$ cat config.mk
export PLATFORM = ihp-sg13g2
export DESIGN_NAME = fetch_stage
export DESIGN_NICKNAME = d
export VERILOG_FILES = /design/src/rtl/fetch_stage_pkg.sv /design/src/rtl/fetch_stage_pc_register.sv /design/src/rtl/fetch_stage.sv
export SDC_FILE = /design/constraint.sdc
export NUM_CORES = 1
export LEC_CHECK = 0
export ABC_AREA = 1
export BUFFER_PORTS_ARGS = -buffer_cell sg13g2_buf_4
export CAP_MARGIN = 20
export CORE_MARGIN = 20
export CORE_UTILIZATION = 40
export DETAILED_ROUTE_END_ITERATION = 10
export PLACE_DENSITY = 0.66
export SETUP_SLACK_MARGIN = 0.4
export SYNTH_ARGS = -nofsm -noshare
export SYNTH_HDL_FRONTEND = slang
export SYNTH_SLANG_ARGS = --single-unit
$ cat constraint.sdc
create_clock -name clk -period 3.5 [get_ports clk]
set_clock_uncertainty 0.05 [all_clocks]
set_input_delay 0.175 -clock clk [delete_from_list [all_inputs] [get_ports clk]]
set_output_delay 0.175 -clock clk [all_outputs]
set_load 0.02 [all_outputs]
$ cat src/rtl/fetch_stage_pkg.sv
// Shared CPU constants and the fetch state type used by the fetch stage.
package fetch_stage_pkg;
    localparam logic [31:0] NOP_INSTR  = 32'h0000_0000;
    localparam logic [31:0] HALT_INSTR = 32'hFFFF_FFFF;
    localparam logic [31:0] RESET_PC   = 32'h0000_0000;

    typedef enum logic {
        ST_RUN  = 1'b0,
        ST_HALT = 1'b1
    } fetch_state_e;
endpackage

$ cat src/rtl/fetch_stage_pc_register.sv
// Program counter flop with load enable and a redirect/increment next-PC mux.
module pc_register #(
    parameter logic [31:0] RESET_VAL = 32'h0000_0000
) (
    input  logic        clk,
    input  logic        rst_n,
    input  logic        i_load_en,
    input  logic        i_redirect,
    input  logic [31:0] i_target,
    output logic [31:0] o_pc,
    output logic [31:0] o_pc_plus4
);
    logic [31:0] r_pc;
    logic [31:0] w_next_pc;

    assign o_pc       = r_pc;
    assign o_pc_plus4 = r_pc + 32'd4;
    // Low address bits are forced to zero so the PC stays word aligned.
    assign w_next_pc  = i_redirect ? (i_target & ~32'h3) : o_pc_plus4;

    always_ff @(posedge clk or negedge rst_n) begin
        if (!rst_n)
            r_pc <= RESET_VAL & ~32'h3;
        else if (i_load_en)
            r_pc <= w_next_pc;
    end
endmodule

$ cat src/rtl/fetch_stage.sv
// Instruction fetch stage: PC sequencing, IF/ID pipeline register and halt detection.
module fetch_stage
    import fetch_stage_pkg::*;
#(
    parameter logic [31:0] RESET_PC   = fetch_stage_pkg::RESET_PC,
    parameter logic [31:0] HALT_INSTR = fetch_stage_pkg::HALT_INSTR
) (
    input  logic        clk,
    input  logic        rst_n,
    input  logic        stall,
    input  logic        branch_taken,
    input  logic [31:0] branch_target,
    output logic [31:0] imem_addr,
    input  logic [31:0] imem_rdata,
    output logic [31:0] if_id_instr,
    output logic [31:0] if_id_pc_plus4,
    output logic        if_id_valid,
    output logic        halted
);
    fetch_state_e r_state, w_state_nxt;
    logic [31:0]  w_pc, w_pc_plus4;
    logic         w_pc_load, w_ifid_load, w_ifid_flush;
    logic [31:0]  r_instr, r_pc_plus4;
    logic         r_valid;

    pc_register #(.RESET_VAL(RESET_PC)) u_pc (
        .clk        (clk),
        .rst_n      (rst_n),
        .i_load_en  (w_pc_load),
        .i_redirect (branch_taken),
        .i_target   (branch_target),
        .o_pc       (w_pc),
        .o_pc_plus4 (w_pc_plus4)
    );

    // Priority: branch > stall > halted > normal fetch.
    always_comb begin
        w_state_nxt  = r_state;
        w_pc_load    = 1'b0;
        w_ifid_load  = 1'b0;
        w_ifid_flush = 1'b0;
        if (branch_taken) begin
            w_state_nxt  = ST_RUN;
            w_pc_load    = 1'b1;
            w_ifid_flush = 1'b1;
        end else if (stall) begin
            w_state_nxt = r_state;
        end else if (r_state == ST_HALT) begin
            w_ifid_flush = 1'b1;
        end else begin
            w_ifid_load = 1'b1;
            if (imem_rdata == HALT_INSTR)
                w_state_nxt = ST_HALT;
            else
                w_pc_load = 1'b1;
        end
    end

    always_ff @(posedge clk or negedge rst_n) begin
        if (!rst_n)
            r_state <= ST_RUN;
        else
            r_state <= w_state_nxt;
    end

    always_ff @(posedge clk or negedge rst_n) begin
        if (!rst_n) begin
            r_instr    <= NOP_INSTR;
            r_pc_plus4 <= 32'h0;
            r_valid    <= 1'b0;
        end else if (w_ifid_flush) begin
            r_instr    <= NOP_INSTR;
            r_pc_plus4 <= 32'h0;
            r_valid    <= 1'b0;
        end else if (w_ifid_load) begin
            r_instr    <= imem_rdata;
            r_pc_plus4 <= w_pc_plus4;
            r_valid    <= 1'b1;
        end
    end

    assign imem_addr      = w_pc;
    assign if_id_instr    = r_instr;
    assign if_id_pc_plus4 = r_pc_plus4;
    assign if_id_valid    = r_valid;
    assign halted         = (r_state == ST_HALT);
endmodule

* Yosys cells after proc, flatten, opt, wreduce, memory -nomap -nowiden
Index checks and enable logic that the tools add are counted.
** Word-level totals
- Register bits after elaboration :: 98
- Input port bits :: 68
- Output and inout port bits :: 98
** Cells by class
- Add/subtract/negate cells :: 1
- Eq/ne operators :: 2
- Multiplexer cells :: 21
- Reductions and logical operators :: 1
** Operators with widths (number)
- 2-to-1 mux 32 bit :: 5
- adder 32 x 3 -> 32 bit, second input constant :: 1
- equality test 32 bit, second input constant :: 1
- 2-to-1 mux 1 bit :: 16
- != test 2 x 1 -> 1 bit, second input constant :: 1
- nonzero test 2 bit :: 1

* Depth between registers and ports, before layout
Gate-level depths: netlist of run 1.
- Word-level depth :: 5
- Gate-level depth with buffers :: 16
- Mapped depth without buffers :: 16

* Cells and area by module
Synthesis of run 1 repeated with hierarchy kept, for this count alone.
** Second synthesis, totals
- Cells, all modules :: 572
- Area total of the unflattened synthesis :: 8627.3 µm²
** By module, submodules not included
- fetch_stage :: instances 1, cells an instance 313, area an instance 5200.1 µm²
- pc_register :: instances 1, cells an instance 259, area an instance 3427.2 µm²

* Least setup slack after synthesis of run 1
No wires, ideal clock.
- Path type :: reg2reg
- Start point :: register u_pc.r_pc[2], in the netlist u_pc.o_pc[2]
- End point :: register u_pc.r_pc[30], in the netlist u_pc.o_pc[30]
- Setup time :: 119 ps
- Arrival :: 2363 ps
- Required time :: 3331 ps
- Path slack :: 968 ps
- Stages on the path, launching flop included :: 15
- Path buffers :: 0
- Cell sequence :: dfrbpq_1 > nand3_1 > nor3_2 > nand4_1 > nor3_2 > nand4_1 > nor3_2 > nand4_1 > nor3_2 > nand4_1 > nor2_2 > nand3_1 > a21oi_2 > nand3_1 > nand2_1
** On the way
- Word-level cells in the longest chain between the ends :: 2
** Ends and longest elaborated chain
- start: declaration :: line fetch_stage_pc_register.sv:13 : logic [31:0] r_pc;
- start signal: assignment :: line fetch_stage_pc_register.sv:23 : r_pc <= RESET_VAL & ~32'h3;
- start signal: assignment :: line fetch_stage_pc_register.sv:25 : r_pc <= w_next_pc;
- adder 32 x 3 -> 32 bit :: line fetch_stage_pc_register.sv:17 : assign o_pc_plus4 = r_pc + 32'd4;
- 2-to-1 mux 32 bit :: line fetch_stage_pc_register.sv:19 : assign w_next_pc = i_redirect ? (i_target & ~32'h3) : o_pc_plus4;
Every way passes these cells.
A chain may end at the register's enable or synchronous reset.

* Final worst setup path of run 1
- Start point :: register u_pc.r_pc[2], in the netlist u_pc.o_pc[2]
- End point :: register u_pc.r_pc[31], in the netlist u_pc.o_pc[31]
The elaborated chain is that of the path after synthesis.

==> results of run 1 <==
stage by stage:
step           hold WS (ns)  instance area, sq um  total power (W)  utilization  std cells
6_report            0.00936                 11500          0.00303        0.601        719
4_1_cts           0.0000829                 11400          0.00305        0.596        712
5_1_grt            0.000875                 11500          0.00313        0.601        719
2_1_floorplan         0.198                  7940          0.00179            -        500
3_3_place_gp          0.233                 10400          0.00202        0.543        678
3_5_place_dp          0.236                 10400          0.00203        0.543        678
worst max path at each step:
stage / end / slack [ns] / depth (start not counted) / start
global placement: if_id_pc_plus4[31]$_DFFE_PN0P_ / 0.63 / 15 / u_pc.o_pc[2]$_DFFE_PN0P_
global route: u_pc.o_pc[31]$_DFFE_PN0P_ / 0.45 / 17 / u_pc.o_pc[2]$_DFFE_PN0P_
CTS: u_pc.o_pc[31]$_DFFE_PN0P_ / 0.50 / 15 / u_pc.o_pc[2]$_DFFE_PN0P_
finish: u_pc.o_pc[31]$_DFFE_PN0P_ / 0.69 / 17 / u_pc.o_pc[2]$_DFFE_PN0P_
floorplan: u_pc.o_pc[30]$_DFFE_PN0P_ / 0.97 / 14 / u_pc.o_pc[2]$_DFFE_PN0P_
detailed placement: if_id_pc_plus4[31]$_DFFE_PN0P_ / 0.50 / 15 / u_pc.o_pc[2]$_DFFE_PN0P_
worst max-delay path: cells and delay by family (launching register included):
kind	cells	cell delay, ns
simple gates	15	2.15
buf+inv	2	0.24
flops	1	0.25
area by class of cell:
cell class,instances,area share
clock buffers,17,0.0654
clock inverters,2,0.000950
inverters,85,0.0405
multi-input cells,293,0.231
flip-flops and latches,94,0.402
tie cells,4,0.00253
repair buffers,224,0.258
synthesized netlist by cell type, drive strengths merged:
| cell | n |
|---|---|
| a21o | 1 |
| a21oi | 5 |
| a22oi | 24 |
| and2 | 1 |
| buf | 24 |
| dfrbpq | 94 |
| inv | 85 |
| nand2 | 94 |
| nand2b | 2 |
| nand3 | 11 |
| nand3b | 3 |
| nand4 | 13 |
| nor2 | 27 |
| nor2b | 5 |
| nor3 | 6 |
| nor4 | 2 |
| o21ai | 84 |
| or2 | 1 |
| tielo | 1 |
| xnor2 | 9 |
| xor2 | 5 |
state kept, by name, summed over array words and instances (netlist names):
name and flops:
if_id_instr 32, if_id_valid 1, if_id_pc_plus4 30, u_pc.o_pc 30
halted 1
repair_timing:
item | in CTS | in global routing
setup endpoints to repair | 0 | 10
hold buffers | 15 | 3
hold endpoints to repair | 15 | 3
setup buffers | 0 | 4
cells by family (layout without fill, tap and decap cells):
kind of cell,Yosys count,in the layout,synth area share
AOI/OAI and AO/OA,114,114,0.137
and+or+nand+nor,165,165,0.172
DFF,94,94,0.582
buffers and inverters,109,328,0.0828
xor gates and xnor gates,14,14,0.0257
other,1,4,0.000917
power by group through the flow:
| stage | registers, W | clock network [W] | logic, W |
|---|---|---|---|
| 2_1_floorplan | 0.00168 | 0 | 0.000110 |
| 3_3_place_gp | 0.00164 | 0 | 0.000385 |
| 3_5_place_dp | 0.00164 | 0 | 0.000388 |
| 4_1_cts | 0.00163 | 0.00102 | 0.000400 |
| 5_1_grt | 0.00164 | 0.00106 | 0.000432 |
| 6_report | 0.00163 | 0.00100 | 0.000396 |
cell usage in the layout, fill, tap and decap left out, types with 5 or more instances in the layout:
master,Yosys,final
a22oi_1,24,24
buf_1,21,45
buf_16,0,16
buf_4,2,160
dfrbpq_1,94,94
dlygate4sd3_1,0,18
inv_1,84,86
nand2_1,94,94
nand3_1,11,11
nand4_1,13,13
nor2_1,26,26
nor2b_1,5,5
nor3_2,5,5
o21ai_1,84,84
xnor2_1,9,9
xor2_1,5,5
per-layer routing:
layer	share of wire	vias up	track usage	wire length, um
Metal4	0.017	0	0	344
Metal2	0.56	1843	0.218	11100
Metal3	0.42	55	0.123	8380
Metal1	-	2128	-	-
Metal5	0	-	0	0
==> results.yml, run 1 <==
worst_hold_path:
  min_to: "if_id_instr[3]$_DFFE_PN0P_"
  worstHoldStart: "imem_rdata[3]"
  min_path_type: "in2reg"
  hold_depth: 3
timing:
  setup_viol: 0
  finalSetupTns_ns: 0
  worst-slew-pin-transition_ns: 0.354
  drv_fanout: 1
  fmax_ghz: 0.356
  layout_min_cycle_time_ns: 2.81
  rsz0062_at_grt: "no"
  finalWorstSetupSlack_ns: 0.694
  slew_headroom: 0.859
  final.period_utilization: 0.802
  final_hold_viol_count: 0
  slew_violations: 0
cts:
  cts_resized: 0
  cts-buffers-inserted: 17
  clkLatencyLatePin_ns: 0.29
  clk_pin_slew_ns: 0.03
  cts_tree: "built"
  htree_levels: 4
  cts_buffer_depth: 2
  clkSinkCount: 94
  cts_root_buf: "buf_8"
critical_path:
  crit_top_cell: "nor3_2"
  path_cells: "nand3_1, nor3_2, nand4_1, nor3_2, nand4_1, buf_2, nor3_2, nand4_1, nor3_2, nand4_1, buf_4, nor3_2, nand3_1, nand2_1, nand2_1, nand2_1, nand2_1"
  r2r_setup_slack_ns: 0.69
  required_ns: 3.62
  reg2reg_from: "u_pc.o_pc[2]$_DFFE_PN0P_"
  cp_max_fo: 7
  arrival_ns: 2.93
  critPathKind: "reg2reg"
  worstSetupEndpointType: "register"
  slowest_delay_ns: 0.25
  worst_setup_path_start_kind: "register"
  r2r-end: "u_pc.o_pc[31]$_DFFE_PN0P_"
  cpMaxStageDelayCell: "dfrbpq_1"
  r2r_cells: 17
grt:
  grt_pass1_vias: 4315
  overflow: 0
  grt_start_max_net_pins: 17
  grt_util_all_layers: 0.0825
  antenna_found_initial: 0
  grt_pass1_wl_um: 30700
power:
  comb_power_share: 0.131
  powerDensity_mw_per_mm2: 264
  internal-power_w: 0.00245
  switching_share: 0.191
  ir_drop_uv: 6760
  seqPwrFrac: 0.538
  p_leak_nw: 571
  pwr-share-clk: 0.331
  p_sw_w: 0.000579
yosys:
  synth_warnings: 1
  synth_cell_types: 27
  synth_top_area_share: 0.582
  synth_area_sq_mm: 0.00791
  synth_cells: 497
  yosysSeqAreaShare: 0.582
  synth_area_leaders: "dfrbpq_1 58%, o21ai_1 9.6%, nand2_1 8.6%"
  synth_area_leader_cell: "dfrbpq_1"
  synth-seq-cells: 94
  avgSynthCellArea_sq_um: 15.9
die:
  rows: 36
  start_util: 0.415
  taps: 0
  core_area_sq_mm: 0.0191
  die_x_um: 181
  fp.dieH_um: 181
  dieArea_sq_mm: 0.0326
  io_pins: 166
final_layout:
  regArea_sq_mm: 0.00460
  fillers: 991
  antenna_cells: 0
  layout-drive-gt1-share: 0.260
  nets: 787
  area_delta_synth_final_pct: 44.8
  multiInputGateArea_sq_mm: 0.00265
run_status:
  status: "complete, but fails checks"
  violations: "max-fanout violations"
flow_run:
  cap_violations: 0
placed_design:
  port_buffers: 159
  post-place-ws_ns: 0.500
  gp_congestion: 0.565
  dp.final_hpwl_um: 16100
drt:
  drc_errors: 0
  wl_per_cell_um: 27.6
  dr.first_iter.drc_count: 117
  drt_wl_total_um: 19800
  drt_first_pass_iters: 4
  num_vias: 4026
  via_per_inst: 5.60
  antenna_left: 0
Note: power is estimated with default switching activity, not from simulation.
==> run 2, diff against run 1 <==
- clock period: 3.5 -> 2.6 ns (I/O delays scaled with it)
==> run 2 against run 1 <==
Against the previous run:
- the run still ends with max-fanout violations unresolved
- worst hold slack gained 0.0050 ns
- critical path type unchanged
- sequential share of layout area shrank 2.8 points
- global-route usage is 0.46 points higher
- fmax grew 28%
- first-iteration DRC count increased by 63%
- via count grew 8.2%
- total power is 39% higher
- combinational power increased by 46%
- count of clock-buffer cells in the layout rose by 13
- final area grew 7.7%
==> results.yml, run 2 (synthesis gave the netlist of run 1 again) <==
run_status:
  status: "complete, but fails checks"
  violations: "max-fanout violations"
drt:
  via_per_inst: 5.47
  metal3_length_um: 8630
  drc_errors: 0
  antenna_left: 0
  metal4WireLength_um: 707
  num_vias: 4356
  drt_first_pass_iters: 4
  dr.first_iter.drc_count: 191
  wl_per_cell_um: 26.7
  wl_metal2_um: 11900
  drt_wl_total_um: 21300
timing:
  fmax_ghz: 0.456
  setup_viol: 0
  drv_fanout: 1
  slew_violations: 0
  rsz0062_at_grt: "yes"
  finalSetupTns_ns: 0
  worst-slew-pin-transition_ns: 0.331
  final_hold_viol_count: 0
  slew_headroom: 0.868
  final.period_utilization: 0.844
  layout_min_cycle_time_ns: 2.19
  finalWorstSetupSlack_ns: 0.407
final_layout:
  largest_reg_flops: 32
  nets: 851
  instances_no_fill: 796
  layout_commonest_cell: "buf_4"
  area_delta_synth_final_pct: 56.0
  finish.utilization: 0.647
  fillers: 947
  layout-drive-gt1-share: 0.259
  final_cell_mix: "159 x buf_4, 91 x nand2_1, 90 x dfrbpq_1"
  antenna_cells: 0
die:
  io_pins: 166
  die_x_um: 181
  taps: 0
  rows: 36
  start_util: 0.415
  dieArea_sq_mm: 0.0326
  core_area_sq_mm: 0.0191
  fp.dieH_um: 181
grt:
  grt_start_max_net_pins: 17
  grt_pass1_wl_um: 32200
  grt_pass1_vias: 4554
  overflow: 0
  grtUsagemetal3: 0.125
  use_metal4: 0.00191
  grt_util_all_layers: 0.0870
  top_usage_layer: "Metal2"
  antenna_found_initial: 0
  metal2_usage: 0.235
placed_design:
  post-place-ws_ns: 0.0898
  dp.final_hpwl_um: 16200
  port_buffers: 159
  dp_cells: 686
  gp_congestion: 0.574
critical_path:
  slowest_delay_ns: 0.18
  critPathKind: "reg2reg"
  arrival_ns: 2.31
  reg2reg_from: "u_pc.o_pc[2]$_DFFE_PN0P_"
  worstSetupEndpointType: "register"
  critPathLaunch: "u_pc.o_pc[2]$_DFFE_PN0P_"
  worst_setup_path_start_kind: "register"
  cpMaxStageDelayCell: "dfrbpq_2"
  required_ns: 2.71
  path_cells: "nand3_1, nor3_2, nand4_1, nor3_2, buf_1, buf_1, buf_1, buf_1, buf_1, buf_1, buf_1, buf_1, buf_1, buf_1, buf_1, buf_1, buf_2, inv_2, nor2_2, inv_2, nor2b_2, xor2_1, inv_1, o21ai_1"
  crit_top_cell: "buf_1"
  cp_max_fo: 2
worst_hold_path:
  worstHoldStart: "branch_target[18]"
  min_path_type: "in2reg"
power:
  powerDensity_mw_per_mm2: 341
  switching_share: 0.196
  ir_drop_uv: 4960
  p_sw_w: 0.000826
  pwr-share-clk: 0.342
  internal-power_w: 0.00338
  comb_power_share: 0.138
  p_leak_nw: 532
  seqPwrFrac: 0.521
flow_run:
  cap_violations: 0
cts:
  htree_levels: 4
  cts_buffer_depth: 2
  cts_tree: "built"
  clkLatencyLatePin_ns: 0.30
  cts-buffers-inserted: 17
  clkSinkCount: 94
  clk_pin_slew_ns: 0.03
  cts_root_buf: "buf_8"
run 2: changes by cell type in the layout (fill, tap and decap cells not counted), sizes merged:
cell and delta:
buf +46, dlygate4sd3 +31
run 2: power by group through the flow:
| stage | Combinational (W) | Sequential (W) | Clock (W) |
|---|---|---|---|
| 5_1_grt | 0.000627 | 0.00220 | 0.00151 |
| 2_1_floorplan | 0.000149 | 0.00227 | 0 |
| 3_3_place_gp | 0.000520 | 0.00221 | 0 |
| 3_5_place_dp | 0.000526 | 0.00221 | 0 |
| 6_report | 0.000580 | 0.00219 | 0.00144 |
| 4_1_cts | 0.000579 | 0.00219 | 0.00146 |
run 2: final timing paths:
| kind | to | slack (ns) | depth (start not counted) |
|---|---|---|---|
| setup / recovery | u_pc.o_pc[14]$_DFFE_PN0P_ | 0.41 | 24 |
| hold / removal | u_pc.o_pc[18]$_DFFE_PN0P_ | 0.01 | 3 |
| setup reg to reg | u_pc.o_pc[14]$_DFFE_PN0P_ | 0.41 | 24 |
| hold reg to reg | if_id_pc_plus4[20]$_DFFE_PN0P_ | 0.24 | 2 |
| max in group asynchronous | if_id_pc_plus4[7]$_DFFE_PN0P_ | 1.37 | 5 |
| min in group asynchronous | if_id_instr[19]$_DFFE_PN0P_ | 0.36 | 2 |
run 2: stage by stage:
stage | cell area [sq um] | hold WS, ns | power [W]
finish | 12300 | 0.0144 | 0.00421
global route | 12300 | 0.00292 | 0.00435
CTS | 12200 | 0.000258 | 0.00423
detailed placement | 10400 | 0.235 | 0.00273
global placement | 10400 | 0.233 | 0.00273
floorplan | 7950 | 0.153 | 0.00241
run 2: final cells by class:
class / count / area (sq um) / share of cell area
timing repair buffer: 288 / 3700 / 0.300
clock inverter: 2 / 10.9 / 0.000882
multi-input combinational: 293 / 2680 / 0.217
sequential: 94 / 4610 / 0.374
clock buffer: 30 / 844 / 0.0684
inverter: 85 / 470 / 0.0381
tie: 4 / 29.0 / 0.00235
run 2: what timing repair did:
item	4_1_cts	5_1_grt
hold buffers	48	1
gates cloned	0	0
endpoints found under the hold margin	50	1
setup endpoints to repair	14	28
setup buffers	24	5
gates resized for setup	0	16
pin swaps	5	14
run 2: worst max-delay path, delay by kind of cell (launching register included):
| family | cells | cell delay (ns) |
|---|---|---|
| buf+inv | 16 | 0.97 |
| compound gates | 1 | 0.08 |
| xor+xnor | 1 | 0.11 |
| simple gates | 6 | 0.67 |
| flops | 1 | 0.18 |
run 2: layer usage:
| metal | share of wire | vias up |
|---|---|---|
| Metal1 | - | 2259 |
| Metal2 | 0.56 | 2011 |
| Metal3 | 0.41 | 86 |
| Metal4 | 0.033 | 0 |
| Metal5 | 0 | - |
==> run 3, diff against run 2 <==
- clock period: 2.6 -> 2.07 ns (I/O delays scaled with it)
==> run 3 against run 2 <==
Against the previous run:
- the flow finishes with violations (max-fanout violations, negative setup slack)
- die area unchanged
- count of clock-buffer cells in the layout unchanged
- critical path depth fell by 3
- wire length up 1.4%
- sequential power increased by 26%
- worst setup slack got worse by 0.51 ns
- fmax rose by 0.77%
- cell count increased by 4.3%
==> results.yml, run 3 (synthesis gave the netlist of run 1 again) <==
grt:
  antenna_found_initial: 0
  grt_pass1_wl_um: 32600
  grt_start_max_net_pins: 17
  grt_pass1_vias: 4650
  overflow: 0
  grt_util_all_layers: 0.0881
cts:
  cts_tree: "built"
  cts_buffer_depth: 2
  clk_pin_slew_ns: 0.03
  cts_root_buf: "buf_8"
  htree_levels: 4
  clkSinkCount: 94
  cts-buffers-inserted: 17
  clkLatencyLatePin_ns: 0.29
power:
  power_w: 0.00529
  seqPwrFrac: 0.520
  internal-power_w: 0.00427
  powerDensity_mw_per_mm2: 410
  p_sw_w: 0.00102
  comb_power_share: 0.142
  pwr-share-clk: 0.338
  p_leak_nw: 510
  switching_share: 0.193
  ir_drop_uv: 5460
final_layout:
  antenna_cells: 0
  layout-drive-gt1-share: 0.293
  layout_commonest_cell: "buf_4"
  final_cell_mix: "159 x buf_4, 91 x dfrbpq_1, 87 x nand2_1"
  nets: 885
  finish.utilization: 0.676
  largest_reg_flops: 32
  fillers: 903
  area_delta_synth_final_pct: 62.8
critical_path:
  r2r-end: "if_id_pc_plus4[21]$_DFFE_PN0P_"
  worst_setup_path_start_kind: "register"
  r2r_setup_slack_ns: -0.11
  required_ns: 2.19
  r2r_cells: 21
  arrival_ns: 2.29
  path_cells: "nand3_1, nor3_2, nand4_1, nor3_2, nand4_1, buf_2, nor3_2, nand4_1, buf_1, buf_1, buf_2, buf_2, buf_1, buf_2, buf_1, buf_2, nor2_2, nor2_2, nor2_2, inv_2, o21ai_1"
  worstSetupEndpointType: "register"
  cp_max_fo: 2
  cpMaxStageDelayCell: "dfrbpq_2"
  critPathLaunch: "u_pc.o_pc[4]$_DFFE_PN0P_"
  path_delay_family: "simple AND/OR/NAND/NOR gates"
  crit_buf_inv: 10
  crit_end: "if_id_pc_plus4[21]$_DFFE_PN0P_"
  critPathKind: "reg2reg"
  reg2reg_from: "u_pc.o_pc[4]$_DFFE_PN0P_"
  crit_cells: 21
  crit_top_cell: "buf_2"
  slowest_delay_ns: 0.18
timing:
  worst-slew-pin-transition_ns: 0.316
  slew_violations: 0
  layout_min_cycle_time_ns: 2.18
  setup_viol: 21
  rsz0062_at_grt: "yes"
  drv_fanout: 1
  final.period_utilization: 1.05
  finalWorstSetupSlack_ns: -0.107
  fmax_ghz: 0.459
  slew_headroom: 0.874
  final_hold_viol_count: 0
drt:
  dr.first_iter.drc_count: 198
  drt_first_pass_iters: 4
  drt_wl_total_um: 21600
  wl_per_cell_um: 26.0
  num_vias: 4497
  antenna_left: 0
  via_per_inst: 5.42
  drc_errors: 0
placed_design:
  port_buffers: 159
  post-place-ws_ns: -0.0532
  gp_congestion: 0.559
  dp.final_hpwl_um: 16000
worst_hold_path:
  hold_depth: 2
  min_path_type: "reg2reg"
run_status:
  status: "complete, but fails checks"
  violations: "max-fanout violations, negative setup slack"
die:
  start_util: 0.415
  fp.dieH_um: 181
  dieArea_sq_mm: 0.0326
  taps: 0
  core_area_sq_mm: 0.0191
  die_x_um: 181
  io_pins: 166
  rows: 36
flow_run:
  cap_violations: 0
[run 3: changes by cell type in the layout (fill, tap and decap cells not counted), sizes merged]
cell	change
buf	+18
dlygate4sd3	+16
[run 3: worst reg2reg max path, delay by kind of cell (launching register included)]
kind	cells	stage delay, ns
flip-flops	1	0.18
AND/OR/NAND/NOR	10	1.01
AO/OA/AOI/OAI	1	0.07
buffers and inverters	10	0.73
[run 3: worst min path at each step]
stage                                   start                        endpoint
6_report       if_id_pc_plus4[19]$_DFFE_PN0P_  if_id_pc_plus4[19]$_DFFE_PN0P_
5_1_grt        if_id_pc_plus4[21]$_DFFE_PN0P_  if_id_pc_plus4[21]$_DFFE_PN0P_
4_1_cts        if_id_pc_plus4[22]$_DFFE_PN0P_  if_id_pc_plus4[22]$_DFFE_PN0P_
3_5_place_dp                            stall              halted$_DFFE_PN0P_
3_3_place_gp                            stall              halted$_DFFE_PN0P_
2_1_floorplan                           stall              halted$_DFFE_PN0P_
[run 3: routing by layer]
| metal | track usage | up-vias | wire length [um] |
|---|---|---|---|
| Metal1 | - | 2332 | - |
| Metal2 | 0.231 | 2048 | 12000 |
| Metal3 | 0.129 | 117 | 8690 |
| Metal4 | 0.00574 | 0 | 905 |
| Metal5 | 0 | - | 0 |
[run 3: power by group through the flow]
| stage | Clock (W) | Combinational, W | Sequential, W |
|---|---|---|---|
| after floorplan | 0 | 0.000188 | 0.00285 |
| after global placement | 0 | 0.000663 | 0.00277 |
| after detailed placement | 0 | 0.000671 | 0.00277 |
| after CTS | 0.00181 | 0.000750 | 0.00275 |
| after global routing | 0.00188 | 0.000811 | 0.00277 |
| final | 0.00179 | 0.000752 | 0.00275 |
[run 3: stage by stage]
| step | hold slack [ns] | cell area, sq um | TNS [ns] | instances |
|---|---|---|---|---|
| 2_1_floorplan | 0.126 | 7950 | -4.49 | 500 |
| 3_3_place_gp | 0.218 | 10500 | 0 | 700 |
| 3_5_place_dp | 0.222 | 10500 | -0.236 | 700 |
| 4_1_cts | 0.245 | 12700 | -0.186 | 823 |
| 5_1_grt | 0.262 | 12900 | -5.44 | 830 |
| 6_report | 0.240 | 12900 | -1.01 | 830 |
[run 3: layout make-up]
cell class	instances	area (sq um)	share of cell area
flip-flops and latches	94	4610	0.358
repair buffers	322	4190	0.325
multi-input cells	293	2720	0.211
clock buffers	30	844	0.0655
inverters	85	488	0.0379
tie cells	4	29.0	0.00225
clock inverters	2	10.9	0.000845
[run 3: timing repair]
action / CTS / global route
pin swaps: 12 / 13
resized for setup: 16 / 35
endpoints found under the setup margin: 26 / 53
endpoints found under the hold margin: 67 / 0
hold buffers: 65 / 0
setup buffers: 26 / 7
